$ cat src/rtl/reg_file_pkg.sv
// Shared definitions for the multi-port register file: clear-sequencer state
// encoding and an address-width helper.
package reg_file_pkg;

    typedef enum logic [1:0] {
        ST_IDLE  = 2'd0,
        ST_CLEAR = 2'd1,
        ST_DONE  = 2'd2
    } clear_state_t;

    // Smallest r with 2**r >= value; lets users derive ADDR_BITS from a depth.
    function automatic int clog2(input int value);
        int r;
        r = 0;
        while ((1 << r) < value) begin
            r = r + 1;
        end
        return r;
    endfunction

endpackage

$ cat src/rtl/reg_file_clear_seq.sv
// Soft-clear sequencer: walks clear_ptr over every entry, one per cycle,
// and stalls writers while doing so. All outputs are registered.
module reg_file_clear_seq
    import reg_file_pkg::*;
#(
    parameter int ADDR_BITS = 2
) (
    input  logic                 clk,
    input  logic                 reset,
    input  logic                 clear_req,
    output logic                 clear_en,
    output logic [ADDR_BITS-1:0] clear_addr,
    output logic                 busy,
    output logic                 done,
    output logic                 wr_ready
);

    localparam logic [ADDR_BITS-1:0] LAST_ADDR = {ADDR_BITS{1'b1}};

    clear_state_t         state;
    logic [ADDR_BITS-1:0] clear_ptr;

    always_ff @(posedge clk or posedge reset) begin
        if (reset) begin
            state     <= ST_IDLE;
            clear_ptr <= '0;
            clear_en  <= 1'b0;
            busy      <= 1'b0;
            done      <= 1'b0;
            wr_ready  <= 1'b1;
        end else begin
            case (state)
                ST_CLEAR: begin
                    if (clear_ptr == LAST_ADDR) begin
                        state     <= ST_DONE;
                        clear_ptr <= '0;
                        clear_en  <= 1'b0;
                        busy      <= 1'b0;
                        done      <= 1'b1;
                        wr_ready  <= 1'b1;
                    end else begin
                        clear_ptr <= clear_ptr + 1'b1;
                    end
                end
                // IDLE and DONE both take a new request; any illegal code lands here too.
                default: begin
                    done <= 1'b0;
                    if (clear_req) begin
                        state     <= ST_CLEAR;
                        clear_ptr <= '0;
                        clear_en  <= 1'b1;
                        busy      <= 1'b1;
                        wr_ready  <= 1'b0;
                    end else begin
                        state <= ST_IDLE;
                    end
                end
            endcase
        end
    end

    assign clear_addr = clear_ptr;

endmodule

$ cat src/rtl/reg_file_mp.sv
// Multi-port register file: NUM_READ combinational reads, two prioritised
// write ports, optional write-through bypass, optional zero register, soft clear.
module reg_file_mp
    import reg_file_pkg::*;
#(
    parameter int DATA_WIDTH = 8,
    parameter int ADDR_BITS  = 2,
    parameter int NUM_READ   = 2,
    parameter int BYPASS     = 1,
    parameter int ZERO_REG   = 0
) (
    input  logic                            clk,
    input  logic                            reset,
    input  logic                            wr0_valid,
    input  logic [ADDR_BITS-1:0]            wr0_addr,
    input  logic [DATA_WIDTH-1:0]           wr0_data,
    input  logic                            wr1_valid,
    input  logic [ADDR_BITS-1:0]            wr1_addr,
    input  logic [DATA_WIDTH-1:0]           wr1_data,
    output logic                            wr_ready,
    input  logic [NUM_READ*ADDR_BITS-1:0]   rd_addr,
    output logic [NUM_READ*DATA_WIDTH-1:0]  rd_data,
    input  logic                            clear_req,
    output logic                            clear_busy,
    output logic                            clear_done
);

    localparam int DEPTH = 2 ** ADDR_BITS;

    logic [DATA_WIDTH-1:0] mem [DEPTH];
    logic                  clear_en;
    logic [ADDR_BITS-1:0]  clear_addr;
    logic                  wr0_acc;
    logic                  wr1_acc;

    reg_file_clear_seq #(
        .ADDR_BITS (ADDR_BITS)
    ) u_clear_seq (
        .clk        (clk),
        .reset      (reset),
        .clear_req  (clear_req),
        .clear_en   (clear_en),
        .clear_addr (clear_addr),
        .busy       (clear_busy),
        .done       (clear_done),
        .wr_ready   (wr_ready)
    );

    // Writes to the zero register are dropped at acceptance so they cannot reach the bypass either.
    assign wr0_acc = wr0_valid && wr_ready && !((ZERO_REG != 0) && (wr0_addr == '0));
    assign wr1_acc = wr1_valid && wr_ready && !((ZERO_REG != 0) && (wr1_addr == '0));

    always_ff @(posedge clk or posedge reset) begin
        if (reset) begin
            for (int i = 0; i < DEPTH; i++) begin
                mem[i] <= '0;
            end
        end else if (clear_en) begin
            mem[clear_addr] <= '0;
        end else begin
            for (int i = 0; i < DEPTH; i++) begin
                if (wr1_acc && (wr1_addr == ADDR_BITS'(i))) begin
                    mem[i] <= wr1_data;
                end else if (wr0_acc && (wr0_addr == ADDR_BITS'(i))) begin
                    mem[i] <= wr0_data;
                end
            end
        end
    end

    for (genvar k = 0; k < NUM_READ; k++) begin : g_rd
        logic [ADDR_BITS-1:0]  addr;
        logic [DATA_WIDTH-1:0] val;

        assign addr = rd_addr[k*ADDR_BITS +: ADDR_BITS];

        always_comb begin
            val = mem[addr];
            if ((ZERO_REG != 0) && (addr == '0)) begin
                val = '0;
            end else if ((BYPASS != 0) && wr1_acc && (wr1_addr == addr)) begin
                val = wr1_data;
            end else if ((BYPASS != 0) && wr0_acc && (wr0_addr == addr)) begin
                val = wr0_data;
            end
        end

        assign rd_data[k*DATA_WIDTH +: DATA_WIDTH] = val;
    end

endmodule

$ cat config.mk
export PLATFORM = asap7
export DESIGN_NAME = reg_file_mp
export DESIGN_NICKNAME = d
export VERILOG_FILES = /design/src/rtl/reg_file_pkg.sv /design/src/rtl/reg_file_clear_seq.sv /design/src/rtl/reg_file_mp.sv
export SDC_FILE = /design/constraint.sdc
export NUM_CORES = 1
export LEC_CHECK = 0
export BUFFER_PORTS_ARGS = -buffer_cell BUFx2_ASAP7_75t_R
export CORE_AREA = 1 1 11.6 11.8
export CORNER = TC
export DETAILED_ROUTE_END_ITERATION = 7
export DIE_AREA = 0 0 12.6 12.8
export PLACE_DENSITY = 0.65
export SLEW_MARGIN = 20
export SYNTH_ARGS = -nofsm -noshare
export SYNTH_HDL_FRONTEND = slang
export SYNTH_HIERARCHICAL = 1
export SYNTH_MINIMUM_KEEP_SIZE = 0
export SYNTH_SLANG_ARGS = --single-unit
export TNS_END_PERCENT = 100
$ cat constraint.sdc
# times in ps, capacitances in fF
create_clock -name clk -period 340 [get_ports clk]
set_clock_uncertainty 5 [all_clocks]
set_input_delay 34 -clock clk [delete_from_list [all_inputs] [get_ports clk]]
set_output_delay 34 -clock clk [all_outputs]
set_load 10 [all_outputs]
$ cat asap7_excerpts/config.mk
# Some lines of asap7/config.mk
# The design's config.mk overrides what is set with ?=.
export DONT_USE_CELLS          = *x1p*_ASAP7* *xp*_ASAP7*
export DONT_USE_CELLS          += SDF* ICG*
export IO_PLACER_H             ?= M4
export IO_PLACER_V             ?= M5
export PLACE_DENSITY ?= 0.60
export MIN_ROUTING_LAYER       ?= M2
export MIN_CLK_ROUTING_LAYER   ?= M4
export MAX_ROUTING_LAYER       ?= M7
$ cat asap7_excerpts/tech.lef
# Some lines of asap7/lef/asap7_tech_1x_201209.lef
LAYER M1
  TYPE ROUTING ;
  DIRECTION VERTICAL ;
  PITCH 0.036 ;
  WIDTH 0.018 ;
END M1
LAYER M2
  TYPE ROUTING ;
  DIRECTION HORIZONTAL ;
  WIDTH 0.018 ;
  PITCH 0.045 0.036 ;
END M2
LAYER M3
  TYPE ROUTING ;
  DIRECTION VERTICAL ;
  PITCH 0.036 ;
  WIDTH 0.018 ;
END M3
LAYER M4
  TYPE ROUTING ;
  DIRECTION HORIZONTAL ;
  PITCH 0.048 ;
  WIDTH 0.024 ;
END M4
LAYER M5
  TYPE ROUTING ;
  DIRECTION VERTICAL ;
  PITCH 0.048 ;
  WIDTH 0.024 ;
END M5
LAYER M6
  TYPE ROUTING ;
  DIRECTION HORIZONTAL ;
  PITCH 0.064 ;
  WIDTH 0.032 ;
END M6
LAYER M7
  TYPE ROUTING ;
  DIRECTION VERTICAL ;
  PITCH 0.064 ;
  WIDTH 0.032 ;
  TYPE ROUTING ;
  DIRECTION VERTICAL ;
END M7
# Some lines of asap7/lef/asap7sc7p5t_28_R_1x_220121a.lef
SITE asap7sc7p5t
  CLASS CORE ;
  SIZE 0.054 BY 0.270 ;
END asap7sc7p5t
$ cat asap7_excerpts/setRC.tcl
# Some lines of asap7/setRC.tcl
# kohm/um and fF/um, for estimates until the routed wires are extracted.
set_layer_rc -layer M2 -resistance 4.62311E-02 -capacitance 1.84542E-01
set_layer_rc -layer M3 -resistance 3.63251E-02 -capacitance 1.53955E-01
set_layer_rc -layer M4 -resistance 2.03083E-02 -capacitance 1.89434E-01
set_layer_rc -layer M5 -resistance 1.93005E-02 -capacitance 1.71593E-01
set_layer_rc -layer M6 -resistance 1.18619E-02 -capacitance 1.76146E-01
set_layer_rc -layer M7 -resistance 1.25311E-02 -capacitance 1.47030E-01
set_wire_rc -signal -resistance 3.23151E-02 -capacitance 1.73323E-01
set_wire_rc -clock -resistance 5.13971E-02 -capacitance 1.44549E-01
$ cat asap7_excerpts/cells.lib
/* Parts of the Liberty data used for synthesis and timing (excerpt, values as in the source). It
   holds, for a selection of cell families, the type with the most instances after synthesis (run
   1). Some cells of the worst setup path after layout (run 1) are included. Some of that path's
   arcs have their delay table, with only the index points near the path's slews and loads. Where
   several tables fit an arc's edges, the slowest sets its delay; tables that set no delay on this
   path are left out. Further tables are examples, with their first few index points only. All files
   have the units and conditions of the first. Other cells, attributes and tables are omitted. */
/* asap7/lib/NLDM/asap7sc7p5t_AO_RVT_TT_nldm_211120.lib.gz */
library (asap7sc7p5t_AO_RVT_TT_nldm_211120) {
  delay_model : table_lookup;
  capacitive_load_unit (1,ff);
  leakage_power_unit : "1pW";
  time_unit : "1ps";
  voltage_unit : "1V";
  nom_temperature : 25;
  nom_voltage : 0.7;
  operating_conditions (PVT_0P7V_25C) {
    process : 1;
    temperature : 25;
    voltage : 0.7;
  }
  lu_table_template (delay_template_7x7_x1) {
    variable_1 : input_net_transition;
    variable_2 : total_output_net_capacitance;
  }
  cell (AO22x2_ASAP7_75t_R) {
    area : 0.1458;
    pin (Y) {
      direction : output;
      function : "(A1 * A2) + (B1 * B2)";
      max_capacitance : 92.16;
      timing () {
        related_pin : "B2";
        timing_sense : positive_unate;
        timing_type : combinational;
        when : "(!A1 * A2 * B1)";
        cell_fall (delay_template_7x7_x1) {
          index_1 ("5, 10, 20");
          index_2 ("1.44, 2.88");
          values ( \
            "25.2693, 28.8049", \
            "26.7334, 30.2603", \
            "29.7953, 33.2919" \
          );
        }
      }
    }
    pin (A1) {
      direction : input;
      capacitance : 0.510194;
      rise_capacitance : 0.510194;
      fall_capacitance : 0.509148;
    }
    pin (A2) {
      direction : input;
      capacitance : 0.558678;
      rise_capacitance : 0.552116;
      fall_capacitance : 0.558678;
    }
    pin (B1) {
      direction : input;
      capacitance : 0.546109;
      rise_capacitance : 0.546109;
      fall_capacitance : 0.537744;
    }
    pin (B2) {
      direction : input;
      capacitance : 0.584891;
      rise_capacitance : 0.584861;
      fall_capacitance : 0.584891;
    }
  }
  cell (AOI21x1_ASAP7_75t_R) {
    area : 0.11664;
    leakage_power () {
      value : 126.959;
    }
    pin (Y) {
      direction : output;
      function : "(!A1 * !B) + (!A2 * !B)";
      max_capacitance : 23.04;
    }
    pin (A1) {
      direction : input;
      capacitance : 1.11252;
      rise_capacitance : 1.09883;
      fall_capacitance : 1.11252;
    }
    pin (A2) {
      direction : input;
      capacitance : 0.963289;
      rise_capacitance : 0.963289;
      fall_capacitance : 0.962465;
    }
    pin (B) {
      direction : input;
      capacitance : 1.13437;
      rise_capacitance : 1.13437;
      fall_capacitance : 1.1324;
    }
  }
}
/* asap7/lib/NLDM/asap7sc7p5t_INVBUF_RVT_TT_nldm_220122.lib.gz */
library (asap7sc7p5t_INVBUF_RVT_TT_nldm_211120) {
  lu_table_template (delay_template_7x7_x1) {
    variable_1 : input_net_transition;
    variable_2 : total_output_net_capacitance;
  }
  cell (BUFx6f_ASAP7_75t_R) {
    area : 0.1458;
    pin (Y) {
      direction : output;
      function : "A";
      max_capacitance : 184.32;
      timing () {
        related_pin : "A";
        timing_sense : positive_unate;
        timing_type : combinational;
        cell_fall (delay_template_7x7_x1) {
          index_1 ("10, 20");
          index_2 ("2.88, 5.76, 11.52");
          values ( \
            "17.6858, 19.9362, 23.7036", \
            "21.2604, 23.4789, 27.2467" \
          );
        }
      }
    }
    pin (A) {
      direction : input;
      capacitance : 1.20287;
      rise_capacitance : 1.20169;
      fall_capacitance : 1.20287;
    }
  }
  cell (INVx1_ASAP7_75t_R) {
    area : 0.04374;
    leakage_power () {
      value : 51.1588;
    }
    pin (Y) {
      direction : output;
      function : "!A";
      max_capacitance : 46.08;
    }
    pin (A) {
      direction : input;
      capacitance : 0.619928;
      rise_capacitance : 0.619928;
      fall_capacitance : 0.619647;
    }
  }
  cell (INVx2_ASAP7_75t_R) {
    area : 0.05832;
    pin (Y) {
      direction : output;
      function : "!A";
      max_capacitance : 92.16;
      timing () {
        related_pin : "A";
        timing_sense : negative_unate;
        timing_type : combinational;
        cell_rise (delay_template_7x7_x1) {
          index_1 ("10, 20, 40");
          index_2 ("5.76, 11.52");
          values ( \
            "16.9408, 28.3718", \
            "20.7805, 32.1129", \
            "27.8112, 39.6002" \
          );
        }
      }
    }
    pin (A) {
      direction : input;
      capacitance : 1.19281;
      rise_capacitance : 1.19281;
      fall_capacitance : 1.19161;
    }
  }
}
/* asap7/lib/NLDM/asap7sc7p5t_OA_RVT_TT_nldm_211120.lib.gz */
library (asap7sc7p5t_OA_RVT_TT_nldm_211120) {
  power_lut_template (power_template_7x7_x1) {
    variable_1 : input_transition_time;
    variable_2 : total_output_net_capacitance;
  }
  cell (OA21x2_ASAP7_75t_R) {
    area : 0.10206;
    leakage_power () {
      value : 177.822;
    }
    pin (Y) {
      direction : output;
      function : "(A1 * B) + (A2 * B)";
      max_capacitance : 92.16;
      internal_power () {
        related_pin : "B";
        when : "(!A1 * A2)";
        rise_power (power_template_7x7_x1) {
          index_1 ("5, 10");
          index_2 ("1.44, 2.88");
          values ( \
            "0.171632, 0.179926", \
            "0.167973, 0.176017" \
          );
        }
      }
    }
    pin (A1) {
      direction : input;
      capacitance : 0.554684;
      rise_capacitance : 0.547145;
      fall_capacitance : 0.554684;
    }
    pin (A2) {
      direction : input;
      capacitance : 0.584891;
      rise_capacitance : 0.583924;
      fall_capacitance : 0.584891;
    }
    pin (B) {
      direction : input;
      capacitance : 0.572654;
      rise_capacitance : 0.572654;
      fall_capacitance : 0.565111;
    }
  }
}
/* asap7/lib/NLDM/asap7sc7p5t_SEQ_RVT_TT_nldm_220123.lib */
library (asap7sc7p5t_SEQ_RVT_TT_nldm_220123) {
  power_lut_template (passive_power_template_7x1) {
    variable_1 : input_transition_time;
  }
  cell (DFFASRHQNx1_ASAP7_75t_R) {
    area : 0.37908;
    leakage_power () {
      value : 288.555;
    }
    pin (QN) {
      direction : output;
      function : "IQN";
      max_capacitance : 46.08;
    }
    pin (CLK) {
      direction : input;
      capacitance : 0.462899;
      rise_capacitance : 0.462899;
      fall_capacitance : 0.461096;
      internal_power () {
        when : "(!D * !RESETN * !SETN * !QN)";
        rise_power (passive_power_template_7x1) {
          index_1 ("5, 10");
          values ( \
            "0.267014, 0.264108" \
          );
        }
      }
    }
    pin (D) {
      direction : input;
      capacitance : 0.561679;
      rise_capacitance : 0.561679;
      fall_capacitance : 0.558755;
    }
    pin (RESETN) {
      direction : input;
      capacitance : 0.73979;
      rise_capacitance : 0.73979;
      fall_capacitance : 0.737324;
    }
    pin (SETN) {
      direction : input;
      capacitance : 1.07945;
      rise_capacitance : 1.07724;
      fall_capacitance : 1.07945;
    }
    ff (IQN,IQNN) {
      clear : "!SETN";
      clocked_on : "CLK";
      next_state : "!D";
      preset : "!RESETN";
    }
  }
}
/* asap7/lib/NLDM/asap7sc7p5t_SIMPLE_RVT_TT_nldm_211120.lib.gz */
library (asap7sc7p5t_SIMPLE_RVT_TT_nldm_211120) {
  lu_table_template (delay_template_7x7_x1) {
    variable_1 : input_net_transition;
    variable_2 : total_output_net_capacitance;
  }
  cell (NAND2x1_ASAP7_75t_R) {
    area : 0.08748;
    leakage_power () {
      value : 91.2355;
    }
    pin (Y) {
      direction : output;
      function : "(!A) + (!B)";
      max_capacitance : 46.08;
    }
    pin (A) {
      direction : input;
      capacitance : 0.990183;
      rise_capacitance : 0.990183;
      fall_capacitance : 0.953971;
    }
    pin (B) {
      direction : input;
      capacitance : 0.990331;
      rise_capacitance : 0.988843;
      fall_capacitance : 0.990331;
    }
  }
  cell (NAND2x2_ASAP7_75t_R) {
    area : 0.1458;
    pin (Y) {
      direction : output;
      function : "(!A) + (!B)";
      max_capacitance : 92.16;
      timing () {
        related_pin : "B";
        timing_sense : negative_unate;
        timing_type : combinational;
        cell_fall (delay_template_7x7_x1) {
          index_1 ("10, 20, 40");
          index_2 ("1.44, 2.88, 5.76");
          values ( \
            "8.28015, 10.4692, 14.6821", \
            "10.3667, 13.2746, 17.8812", \
            "13.0418, 17.0663, 23.338" \
          );
        }
      }
    }
    pin (A) {
      direction : input;
      capacitance : 1.92205;
      rise_capacitance : 1.92205;
      fall_capacitance : 1.84754;
    }
    pin (B) {
      direction : input;
      capacitance : 2.03952;
      rise_capacitance : 2.03814;
      fall_capacitance : 2.03952;
    }
  }
  cell (OR3x2_ASAP7_75t_R) {
    area : 0.10206;
    pin (Y) {
      direction : output;
      function : "(A) + (B) + (C)";
      max_capacitance : 92.16;
      timing () {
        related_pin : "A";
        timing_sense : positive_unate;
        timing_type : combinational;
        cell_fall (delay_template_7x7_x1) {
          index_1 ("20, 40");
          index_2 ("1.44, 2.88, 5.76");
          values ( \
            "36.3587, 40.5017, 47.1283", \
            "42.4764, 46.6006, 53.2146" \
          );
        }
      }
    }
    pin (A) {
      direction : input;
      capacitance : 0.59146;
      rise_capacitance : 0.59146;
      fall_capacitance : 0.590717;
    }
    pin (B) {
      direction : input;
      capacitance : 0.551112;
      rise_capacitance : 0.539741;
      fall_capacitance : 0.551112;
    }
    pin (C) {
      direction : input;
      capacitance : 0.58047;
      rise_capacitance : 0.568895;
      fall_capacitance : 0.58047;
    }
  }
}
## After elaboration in Yosys (flattened, before gate mapping)

Index checks and enable logic that the tools add are counted.

- Reduce and logical (&&, ||, !) cells: 23
- Multipliers: 0
- Eq/ne operators: 13
- Div/mod/pow operators: 0
- Shift-type cells: 0
- Bitwise operators: 5
- $lt $le $gt $ge: 4
- Mux-type cells: 34
- $add $sub $neg: 1

Operator list:

| kind | count |
|---|---|
| 8-bit two-way mux | 17 |
| 32-bit bitwise AND | 1 |
| 8-bit binary-select mux with 2-bit select | 2 |
| 32-bit two-way mux | 1 |
| 32-bit NOT | 1 |
| 8-bit demux with 2-bit select | 1 |
| 1-bit logical AND | 15 |
| 3-bit nonzero test | 4 |
| 2-bit equality test, second input constant | 5 |
| 2-bit two-way mux | 5 |
| 3-bit greater-or-equal comparator, second input constant | 3 |
| 2-bit NOT with 3-bit output | 3 |
| 2-bit equality test | 4 |
| 1-bit two-way mux | 8 |
| 2-bit by 1-bit equality test with 1-bit output, second input constant | 3 |
| 2-bit zero test | 2 |
| 3-bit by 1-bit < comparator with 1-bit output, second input constant | 1 |
| 2-bit by 1-bit adder with 2-bit output, second input constant | 1 |
| 2-bit by 1-bit != test with 1-bit output, second input constant | 1 |
| 2-bit AND reduction | 1 |
| 2-bit nonzero test | 1 |

- Memories: 0
- Input bits: 29
- Bits in latches: 0
- Word-level logic and storage cells: 89
- Memory bits (writable): 0
- Register bits after elaboration: 39
- Bits in read-only memories: 0
- Output and inout port bits: 19

## Longest topological paths before layout

Gate-level depths: netlist (run 1).

- Depth in word-level cells: 8
- Gate-level depth with buffers: 8
- Mapped depth without buffers: 5

## By module

Netlist (run 1), hierarchy kept.

By module, submodules not included:

| module | times used | cells each | sequential area each (µm²) | area each (µm²) |
|---|---|---|---|---|
| reg_file_mp | 1 | 343 | 12.131 | 45.183 |
| reg_file_clear_seq | 1 | 30 | 2.274 | 4.199 |

## Worst setup path after synthesis (run 1)

No wires, ideal clock.

- Path type: register to output
- Start point: reg u_clear_seq.wr_ready
- End point: out rd_data[0]
- Arrival time: 303.3 ps
- Slack: -2.3 ps
- Path buffers: 3
- Cell stages (with the launch flop): 8
- Data required time: 301.0 ps
- Cells stage by stage: DFFASRHQNx1 > INVx1 > BUFx6f > AND2x4 > BUFx6f > BUFx2 > AO221x1 > AO22x1

- Longest elaborated chain between the ends: 4
- Elaborated cells on any way between the ends: 6
- Classes of those cells: mux (2); reduce/logical (4)

Ends and longest elaborated chain:

| what | RTL line | text |
|---|---|---|
| from (decl) | reg_file_clear_seq.sv:15 | `output logic wr_ready` |
| from (signal assigned) | reg_file_clear_seq.sv:30 | `wr_ready <= 1'b1;` |
| from (signal assigned) | reg_file_clear_seq.sv:40 | `wr_ready <= 1'b1;` |
| from (signal assigned) | reg_file_clear_seq.sv:53 | `wr_ready <= 1'b0;` |
| 1-bit logical AND | reg_file_mp.sv:50 | `assign wr0_acc = wr0_valid && wr_ready && !((ZERO_REG != 0) && (wr0_addr == '0));` |
| 1-bit logical AND | reg_file_mp.sv:83 | `end else if ((BYPASS != 0) && wr0_acc && (wr0_addr == addr)) begin` |
| 8-bit two-way mux | reg_file_mp.sv:83 |  |
| 8-bit two-way mux (*) | reg_file_mp.sv:81 | `end else if ((BYPASS != 0) && wr1_acc && (wr1_addr == addr)) begin` |
| to (decl) | reg_file_mp.sv:22 | `output logic [NUM_READ*DATA_WIDTH-1:0] rd_data,` |

Every way passes the cells marked *; elsewhere a longest branch is shown, timed or not.

## Final worst setup path (run 1)

- Start point: reg u_clear_seq.wr_ready
- End point: out rd_data[15]

Same word-level chain as after synthesis.

## Cells and area after synthesis (run 1), for the excerpt's cell types

Cells by type:

| cell type | count | area (µm²) |
|---|---|---|
| OA21x2 | 42 | 4.287 |
| DFFASRHQNx1 | 38 | 14.405 |
| NAND2x1 | 35 | 3.062 |
| INVx1 | 30 | 1.312 |
| AOI21x1 | 24 | 2.799 |
| BUFx6f | 6 | 0.875 |
| NAND2x2 | 1 | 0.146 |
| INVx2 | 1 | 0.058 |
| other types (26) | 196 | 22.439 |
| total | 373 | 49.382 |

## Slew, load and delay along the final worst setup path (run 1)

Loads are pin plus wire capacitance. Wire resistance can move a delay away from a plain table lookup.

- Path type: register to output
- Launch clock arrival: 56.5 ps

Arc by arc:

| cell type | arc | edge in and out | input wire delay (ps) | input transition (ps) | fanout | load capacitance (fF) | arc delay (ps) |
|---|---|---|---|---|---|---|---|
| DFFASRHQNx1 | CLK->QN | rise->fall | 0.0 | 39.2 | 1 | 1.21 | 66.8 |
| INVx2 | A->Y | fall->rise | 0.0 | 25.4 | 6 | 6.00 | 22.9 |
| NAND2x2 | B->Y | rise->fall | 0.6 | 31.8 | 5 | 4.41 | 18.3 |
| OR3x2 | A->Y | fall->fall | 0.4 | 23.1 | 8 | 5.75 | 47.7 |
| OA21x2 | B->Y | fall->fall | 0.6 | 30.0 | 1 | 0.78 | 24.0 |
| AO22x2 | B2->Y | fall->fall | 0.1 | 9.3 | 1 | 2.29 | 28.5 |
| BUFx6f | A->Y | fall->fall | 0.4 | 15.3 | 1 | 10.25 | 24.3 |

- Arrival time: 291.7 ps
- Data required time: 301.0 ps
- Slack: 9.3 ps

==> results of run 1 <==
==> registers in the layout, indices dropped and copies added, names as in the netlist <==
register                flops
mem                        32
u_clear_seq/busy            1
u_clear_seq/clear_addr      2
u_clear_seq/done            1
u_clear_seq/state           1
u_clear_seq/wr_ready        1
==> area by class of cell <==
cell class,count,area (sq um),share of cell area [%]
well taps,78,2.27,3.91
clock buffers,6,0.539,0.928
multi-input cells,269,31.2,53.6
tie cells,38,1.66,2.86
clock inverters,2,0.146,0.251
repair buffers,68,6.39,11.0
flip-flops and latches,38,14.4,24.8
inverters,33,1.53,2.63
==> metal layers <==
metal / track usage [%] / wire length (microns) / part of all wire [%] / vias to the layer above
M1: - / - / - / 1502
M2: 21.3 / 475 / 38 / 2281
M3: 19.6 / 622 / 50 / 262
M4: 2.33 / 124 / 9.9 / 25
M5: 1.94 / 25 / 2.0 / 0
M6: 0 / 0 / 0 / 0
M7: 0 / 0 / 0 / -
==> what timing repair did <==
item,4_1_cts,5_1_grt
setup endpoints to repair,16,16
gates cloned,0,1
hold buffers,7,4
setup buffers,2,3
hold endpoints to repair,12,9
pin swaps,2,7
resized for setup,22,48
==> cell usage in the layout, fill, tap and decap left out, types with 2 or more instances in the layout <==
master	n
OR3x1	2
AO221x1	16
OR3x2	2
OR2x2	3
AND2x4	2
AO22x2	16
OA211x2	18
AO21x1	11
NAND2x2	2
INVx2	2
OA21x2	42
INVx1	29
OAI21x1	7
AND3x2	2
AND4x1	11
BUFx6f	18
DFFASRHQNx1	38
NAND2x1	34
XNOR2x2	4
BUFx2	47
AOI21x1	24
NOR3x1	2
AO32x1	11
NAND3x2	2
XOR2x2	4
OA31x2	2
BUFx3	8
AND3x1	12
OAI22x1	23
AND2x2	11
INVx3	4
TIEHIx1	38
NOR2x1	3
==> logic make-up after synthesis <==
logic type / after synthesis / synth area share, %
buf+inv: 65 / 9.06
xor+xnor: 8 / 2.60
flops: 38 / 29.2
other cells: 2 / 0.177
simple gates: 89 / 17.2
compound gates: 171 / 41.7
==> worst register-to-register path, stage by stage (launching register included) <==
cell,delay [ps]
DFFASRHQNx1,67
INVx2,23
BUFx3,23
BUFx3,17
AND3x2,32
AO32x1,51
OAI21x1,32
AO32x1,41
==> power by group through the flow <==
stage / logic (uW) / clock network [uW] / registers (uW)
6_report: 555 / 73.7 / 254
4_1_cts: 509 / 73.8 / 254
3_3_place_gp: 485 / 0 / 258
2_1_floorplan: 442 / 0 / 252
3_5_place_dp: 490 / 0 / 259
5_1_grt: 574 / 77.7 / 258
==> worst paths after layout <==
kind,end,start
setup / recovery,rd_data[15],u_clear_seq/wr_ready$_DFFE_PP1P_
hold / removal,mem[29]$_DFFE_PP0P_,wr0_data[5]
setup reg to reg,mem[18]$_DFFE_PP0P_,u_clear_seq/wr_ready$_DFFE_PP1P_
hold reg to reg,mem[31]$_DFFE_PP0P_,mem[31]$_DFFE_PP0P_
max in group asynchronous,mem[12]$_DFFE_PP0P_,reset
min in group asynchronous,u_clear_seq/done$_DFFE_PP0P_,reset
==> through the flow <==
step                      utilization [%]  cells  hold WS (ps)  worst slack (ps)  TNS [ps]
after floorplan                         -    409          21.2              22.2         0
after global placement               48.9    507          42.8              45.7         0
after detailed placement             48.9    507          43.5              43.3         0
after CTS                            50.7    524       0.00924              1.87         0
after global routing                 52.4    532        -0.217             -1.95     -3.35
final                                52.4    532          1.72              9.28         0
==> results.md, run 1 <==
* Number of synthesized register bits at 38
* Hold Violations, Final at 0
* NetSw at 424 uW
* Final setup violation count at 0
* YS warnings at 33
* CTS H-tree depth at 2
* Setup repair after global routing missed its margin: yes
* Switching power share of the total at 48.0%
* Worst-path clk slew at 39 ps
* Number of buffers inserted during clock tree synthesis at 5
* Final antenna-violating net count at 0
* Synth area leader: DFFASRHQNx1
* Delay of the slowest critical-path stage at 67 ps
* Iteration-0 DRC count of the detailed router at 167
* Cell area after technology mapping at 49.4 sq um
* Leading post-synthesis cells by cell area: DFFASRHQNx1 29%, OA21x2 8.7%, OAI22x1 6.8%
* Final net count at 482
* Clock period minus worst slack at 331 ps
* Type of the worst setup path: flip-flop to primary output
* Library cell used as clock root buffer: BUFx2
* Category of the worst setup path capture point: primary output
* Worst-skew pair later-pin latency at 57 ps
* CP arrival at 292 ps
* Achievable clock frequency at 3020 MHz
* Total power draw at 882 uW
* Most frequent cell after synthesis: OA21x2
* Die boundary height at 12.8 microns
* Predominant post-synthesis flop cell: DFFASRHQNx1
* Die Area at 161 sq um
* Fillers at 608
* Proportion of layout cells with a drive suffix above 1 at 42.3%
* Largest net degree at the start of global routing at 33
* Critical-path top delay cell: DFFASRHQNx1
* Area overhead of the layout relative to synthesis at 17.7%
* Reg2reg setup slack at 43 ps
* Clk network pwr share at 8.3%
* Max-slew violation total from the final report at 0
* Sink count of the clock tree at 38
* Average footprint of a synthesized cell at 0.132 sq um
* Hold Path Cell Cnt at 3
* Drc violations at 0
* Run status: completed
* Share of async-settable or async-resettable flops after synthesis at 100%
* Share of total power in sequential cells at 28.8%
* Initial core utilization at 44.5%
* Leakage at 0.0412 uW
* Maximum buffer depth of the clock tree at 2
* Routed length per instance at 2.35 microns
* Cell class contributing the biggest share of worst-path delay: flip-flops
* Leading cell types by count after synthesis: 42 x OA21x2, 38 x DFFASRHQNx1, 35 x NAND2x1, 30 x INVx1, 24 x AOI21x1
* CP max FO at 8
* Type of origin of the critical path: flip-flop
* Relative contribution of combinational cells to total power at 62.9%
* Required time of the worst setup path at 301 ps
* IO Port Bufs at 47
* Final non-filler cell area at 58.1 sq um
* Worst path cell trace: INVx2, NAND2x2, OR3x2, OA21x2, AO22x2, BUFx6f
* Final antenna diode count at 0
* Actual slew at the worst max-slew pin at 114 ps
* Depth of the worst register-to-register path at 7
* Via count of the routed design at 4070
* Standard cell area after detailed placement at 54.3 sq um
* Share of the synthesized area in the top cell type at 29.2%
* Distinct cell type count of the synthesized netlist at 34
* WP depth at 6
* IR drop worst, VDD at 6.25 mV
* Number of placement rows at 39
* Slew Limit Headroom at 64.4%
* Global placement routability congestion at 0.568
* Global-route wire length before repair at 1910 microns
* Share of the yosys chip area belonging to registers at 29.2%
* Gate Count Post-Synth at 373
* GRT Total Usage at 9.31%
* Ports placed on the boundary at 48
* Detailed Route WL at 1250 microns
* HP Class: input port to flip-flop
* Fin crit share at 97.3%
* Maxcap violations at 0
* Internal power contribution at 458 uW
* Number of iterations in the first detailed-routing pass at 4
* Vias per Instance at 7.65
* Placeable core area at 111 sq um
* Overall die width at 12.6 microns
* Power per unit of standard cell area at 15200 mW/mm^2
* Count of buffer and inverter cells on the critical path at 2
* Vias in the first global route at 3638
* TritonCTS clock tree: built
* Global route total overflow at 0
* Detailed-placement wirelength estimate at 943 microns
Power figures use the tool's default switching activity.
==> inputs of run 2 (changes only) <==
- CORE_AREA: 1 1 11.6 11.8 -> 1 1 10.7 10.9
- DIE_AREA: 0 0 12.6 12.8 -> 0 0 11.7 11.9
- PLACE_DENSITY: 0.65 -> 0.78
- clock period: 340 -> 270 ps (I/O delays scaled with it)
==> results.md, run 2 (same netlist as run 1, synthesis figures left out) <==
* Via count of the routed design at 4172
* Vias per Instance at 7.78
* Worst-path clk slew at 39 ps
* Die Area at 139 sq um
* Setup repair after global routing missed its margin: yes
* Placeable core area at 94.0 sq um
* Detailed-placement wirelength estimate at 921 microns
* Worst path cell trace: INVx3, NAND2x2, OR3x2, OA21x2, AO22x2, BUFx6f
* Proportion of layout cells with a drive suffix above 1 at 44.4%
* PnR worst setup slack at -44.8 ps
* Worst flop-to-flop path endpoint: mem[6]$_DFFE_PP0P_
* Category of the worst setup path capture point: primary output
* Internal power contribution at 585 uW
* Highest-count cells in the layout ignoring fill and taps: 48 x BUFx2, 42 x OA21x2, 38 x DFFASRHQNx1, 38 x TIEHIx1, 33 x NAND2x1
* Final net count at 492
* CTS H-tree depth at 2
* Overall die width at 11.7 microns
* Critical-path top delay cell: DFFASRHQNx1
* Area overhead of the layout relative to synthesis at 19.9%
* NetSw at 538 uW
* Routed length per instance at 2.19 microns
* Ports placed on the boundary at 48
* Global placement routability congestion at 0.625
* Initial core utilization at 52.6%
* Delay of the slowest critical-path stage at 71 ps
* Vias in the first global route at 3738
* Number of iterations in the first detailed-routing pass at 4
* CP max FO at 8
* HP Class: input port to async pin
* Reg2Reg Launch Point: u_clear_seq/wr_ready$_DFFE_PP1P_
* Setup Slack @ Placement at 4.90 ps
* Drc violations at 0
* Type of origin of the critical path: flip-flop
* Sink count of the clock tree at 38
* Detailed Route WL at 1170 microns
* Slew Limit Headroom at 69.4%
* Clk network pwr share at 8.4%
* Required time of the worst setup path at 238 ps
* Leakage at 0.0430 uW
* Relative contribution of combinational cells to total power at 62.7%
* Share of total power in sequential cells at 28.9%
* Largest register by flop count: mem
* Maximum buffer depth of the clock tree at 2
* Final setup violation count at 44
* Switching power share of the total at 47.9%
* Iteration-0 DRC count of the detailed router at 99
* Maxcap violations at 0
* Fin crit share at 117%
* Power per unit of standard cell area at 19000 mW/mm^2
* Violated checks: setup timing
* Clock period minus worst slack at 315 ps
* Actual slew at the worst max-slew pin at 97.8 ps
* Hold Violations, Final at 0
* Worst-skew pair later-pin latency at 55 ps
* IR drop worst, VDD at 5.57 mV
* Run status: finished with violations
* Global route total overflow at 0
* Final non-filler cell area at 59.2 sq um
* Number of flip-flops under the largest register name at 32
* Number of buffers inserted during clock tree synthesis at 5
* Most common library cell in the layout ignoring fill and taps: BUFx2
* Global-route wire length before repair at 1840 microns
* Die boundary height at 11.9 microns
* Type of the worst setup path: flip-flop to primary output
* TritonCTS clock tree: built
* GRT Total Usage at 10.3%
* Max-slew violation total from the final report at 0
* Final antenna diode count at 0
* Achievable clock frequency at 3180 MHz
* Depth of the worst register-to-register path at 7
* IO Port Bufs at 47
* Reg2reg setup slack at -14 ps
* CP arrival at 283 ps
* Library cell used as clock root buffer: BUFx2
* Standard cell area after detailed placement at 55.7 sq um
* Number of placement rows at 36
* Largest net degree at the start of global routing at 33
* Final antenna-violating net count at 0
==> run 2: how the worst max path moves through the flow <==
| stage | from | endpoint | slack, ps | cells after the start |
|---|---|---|---|---|
| 2_1_floorplan | u_clear_seq/wr_ready$_DFFE_PP1P_ | rd_data[0] | -7 | 7 |
| 3_3_place_gp | u_clear_seq/wr_ready$_DFFE_PP1P_ | rd_data[3] | 7 | 6 |
| 3_5_place_dp | u_clear_seq/wr_ready$_DFFE_PP1P_ | rd_data[3] | 5 | 6 |
| 4_1_cts | u_clear_seq/wr_ready$_DFFE_PP1P_ | rd_data[5] | -45 | 6 |
| 5_1_grt | u_clear_seq/wr_ready$_DFFE_PP1P_ | rd_data[0] | -52 | 6 |
| 6_report | u_clear_seq/wr_ready$_DFFE_PP1P_ | rd_data[0] | -45 | 6 |
==> run 2: cell type report <==
class	instances	area, sq um
Tap cell	72	2.10
Clock inverter	2	0.146
Inverter	33	1.60
Sequential cell	38	14.4
Multi-Input combinational cell	269	31.3
Clock buffer	6	0.539
Fill cell	494	34.7
Tie cell	38	1.66
Timing Repair Buffer	78	7.42
==> run 2: through the flow <==
step           hold slack, ps  instances  TNS (ps)  total power (uW)  util [%]
2_1_floorplan            14.2        409      -152               907         -
3_3_place_gp             35.6        511         0               960      59.3
3_5_place_dp             36.0        511         0               970      59.3
4_1_cts                  1.73        534      -829              1120      62.7
5_1_grt                  1.95        536     -1153              1160      63.0
6_report                 3.29        536      -843              1120      63.0
==> run 2: repair_timing <==
item,CTS,global route
cloned,1,0
hold buffers,12,0
resized for setup,51,2
pin swaps,40,21
endpoints found under the setup margin,16,48
endpoints found under the hold margin,51,0
setup buffers,2,2
==> run 2: critical path, delay by kind of cell, from the launching register on <==
family	cells	cell delay [ps]
compound gates	2	52
buf+inv	2	39
flops	1	71
simple gates	2	61
==> run 2: routing by layer <==
| metal | wire [microns] | part of all wire [%] | track usage (%) |
|---|---|---|---|
| M2 | 396 | 34 | 23.5 |
| M3 | 591 | 50 | 21.9 |
| M4 | 149 | 13 | 2.20 |
| M5 | 36 | 3.1 | 2.41 |
| M6 | 0 | 0 | 0 |
| M7 | 0 | 0 | 0 |
==> run 2: power by group through the flow <==
| stage | sequential [uW] | combinational, uW | clock [uW] |
|---|---|---|---|
| floorplan | 318 | 588 | 0 |
| global placement | 325 | 635 | 0 |
| detailed placement | 329 | 642 | 0 |
| CTS | 323 | 698 | 95.3 |
| global route | 329 | 728 | 98.6 |
| finish | 325 | 705 | 94.0 |
==> inputs of run 3 (changes only) <==
- ABC_CLOCK_PERIOD_IN_PS: not set -> 340
- CORE_AREA: 1 1 10.7 10.9 -> 1 1 10.3 10.5
- DIE_AREA: 0 0 11.7 11.9 -> 0 0 11.3 11.5
- PLACE_DENSITY: 0.78 -> 0.85
- clock period: 270 -> 340 ps (I/O delays scaled with it)
==> results.md, run 3 (same netlist as run 1, synthesis figures left out) <==
* Drc violations at 0
* Sink count of the clock tree at 38
* Run status: completed
* Number of flip-flops under the largest register name at 32
* Iteration-0 DRC count of the detailed router at 134
* Global placement routability congestion at 0.614
* Final antenna-violating net count at 0
* Type of the worst setup path: flip-flop to primary output
* Global-route wire length before repair at 1810 microns
* Setup TNS Final at 0 ps
* Most common library cell in the layout ignoring fill and taps: OA21x2
* Library cell used as clock root buffer: BUFx2
* CP max FO at 22
* Overall die width at 11.3 microns
* Category of the worst setup path capture point: primary output
* Vias in the first global route at 3443
* Initial core utilization at 58.3%
* Worst-path clk slew at 37 ps
* Clock period minus worst slack at 330 ps
* Worst-skew pair later-pin latency at 53 ps
* Vias per Instance at 7.87
* CTS H-tree depth at 2
* Detailed-placement wirelength estimate at 911 microns
* Number of iterations in the first detailed-routing pass at 4
* Maxcap violations at 0
* Slew Limit Headroom at 53.9%
* Setup repair after global routing missed its margin: no
* Actual slew at the worst max-slew pin at 147 ps
* Final non-filler cell area at 55.6 sq um
* Ports placed on the boundary at 48
* Worst path cell trace: INVx2, AND2x6, NAND3x2, OA21x2, AO22x1, BUFx3
* Detailed Route WL at 1170 microns
* Required time of the worst setup path at 301 ps
* Final core occ at 65.5%
* Type of origin of the critical path: flip-flop
* Final antenna diode count at 0
* Setup Slack @ Placement at 42.4 ps
* Die Area at 130 sq um
* Number of buffers inserted during clock tree synthesis at 5
* Final net count at 470
* Proportion of layout cells with a drive suffix above 1 at 37.1%
* Routed length per instance at 2.29 microns
* PnR worst setup slack at 10.2 ps
* IR drop worst, VDD at 3.75 mV
* Hold Violations, Final at 0
* CP arrival at 291 ps
* HP Class: input port to flip-flop
* IO Port Bufs at 47
* Placeable core area at 84.8 sq um
* Standard cell area after detailed placement at 54.0 sq um
* Leakage at 0.0375 uW
* Final setup violation count at 0
* Number of placement rows at 34
* Delay of the slowest critical-path stage at 65 ps
* Global route total overflow at 0
* Maximum buffer depth of the clock tree at 2
* Power per unit of standard cell area at 14900 mW/mm^2
* GRT Total Usage at 10.9%
* TritonCTS clock tree: built
* Largest net degree at the start of global routing at 31
* Via count of the routed design at 4014
* Largest register by flop count: mem
* Critical-path top delay cell: DFFASRHQNx1
* Fin crit share at 97.0%
* Die boundary height at 11.5 microns
* Achievable clock frequency at 3030 MHz
* Area overhead of the layout relative to synthesis at 12.5%
* Max-slew violation total from the final report at 0
* Highest-count cells in the layout ignoring fill and taps: 42 x OA21x2, 41 x BUFx2, 38 x DFFASRHQNx1, 38 x TIEHIx1, 34 x NAND2x1
## run 3: through the flow
stage / hold slack (ps) / std cells / power (uW)
after floorplan: 21.2 / 409 / 694
after global placement: 42.6 / 497 / 740
after detailed placement: 43.3 / 497 / 747
after CTS: 2.60 / 510 / 819
after global routing: 2.09 / 510 / 852
final: 2.58 / 510 / 830
## run 3: report_power, final
part,switching (uW),internal [uW],leakage (uW),total (uW)
clock,43.8,22.0,0.000554,65.7
sequential,62.5,197,0.00590,260
combinational,306,199,0.0310,505
## run 3: routing by layer
metal | vias to the layer above | routed length [microns] | GRT usage [%]
M1 | 1477 | - | -
M2 | 2120 | 356 | 28.0
M3 | 388 | 572 | 21.0
M4 | 29 | 209 | 2.15
M5 | 0 | 27 | 2.34
M6 | 0 | 0 | 0
M7 | - | 0 | 0
## run 3: worst max-delay path: cells and delay by family (launching register included)
kind            cells  cell delay, ps
flops               1              65
compound gates      2              56
buf+inv             2              51
simple gates        2              60
## run 3: final cells by class
type | count | area, sq um
well taps | 68 | 1.98
multi-input cells | 268 | 30.8
fillers | 469 | 29.2
inverters | 33 | 1.53
flip-flops and latches | 38 | 14.4
repair buffers | 57 | 4.61
tie cells | 38 | 1.66
clock buffers | 7 | 0.510
clock inverters | 1 | 0.0729
## run 3: path summary, 6_finish.rpt
kind	depth (start not counted)	start	slack, ps	endpoint
min in group asynchronous	4	reset	12	u_clear_seq/busy$_DFFE_PP0P_
max in group asynchronous	4	reset	216	mem[4]$_DFFE_PP0P_
max reg2reg	6	u_clear_seq/wr_ready$_DFFE_PP1P_	63	mem[20]$_DFFE_PP0P_
min reg2reg	1	mem[29]$_DFFE_PP0P_	50	mem[29]$_DFFE_PP0P_
min	3	wr0_data[1]	3	mem[9]$_DFFE_PP0P_
max	6	u_clear_seq/wr_ready$_DFFE_PP1P_	10	rd_data[5]
## run 3: timing repair
action                     4_1_cts  5_1_grt
hold buffers                     3        0
setup endpoints to repair       16       16
gates resized for setup          9       13
pin swaps                        1        2
hold endpoints to repair         7        0
setup buffers                    2        0
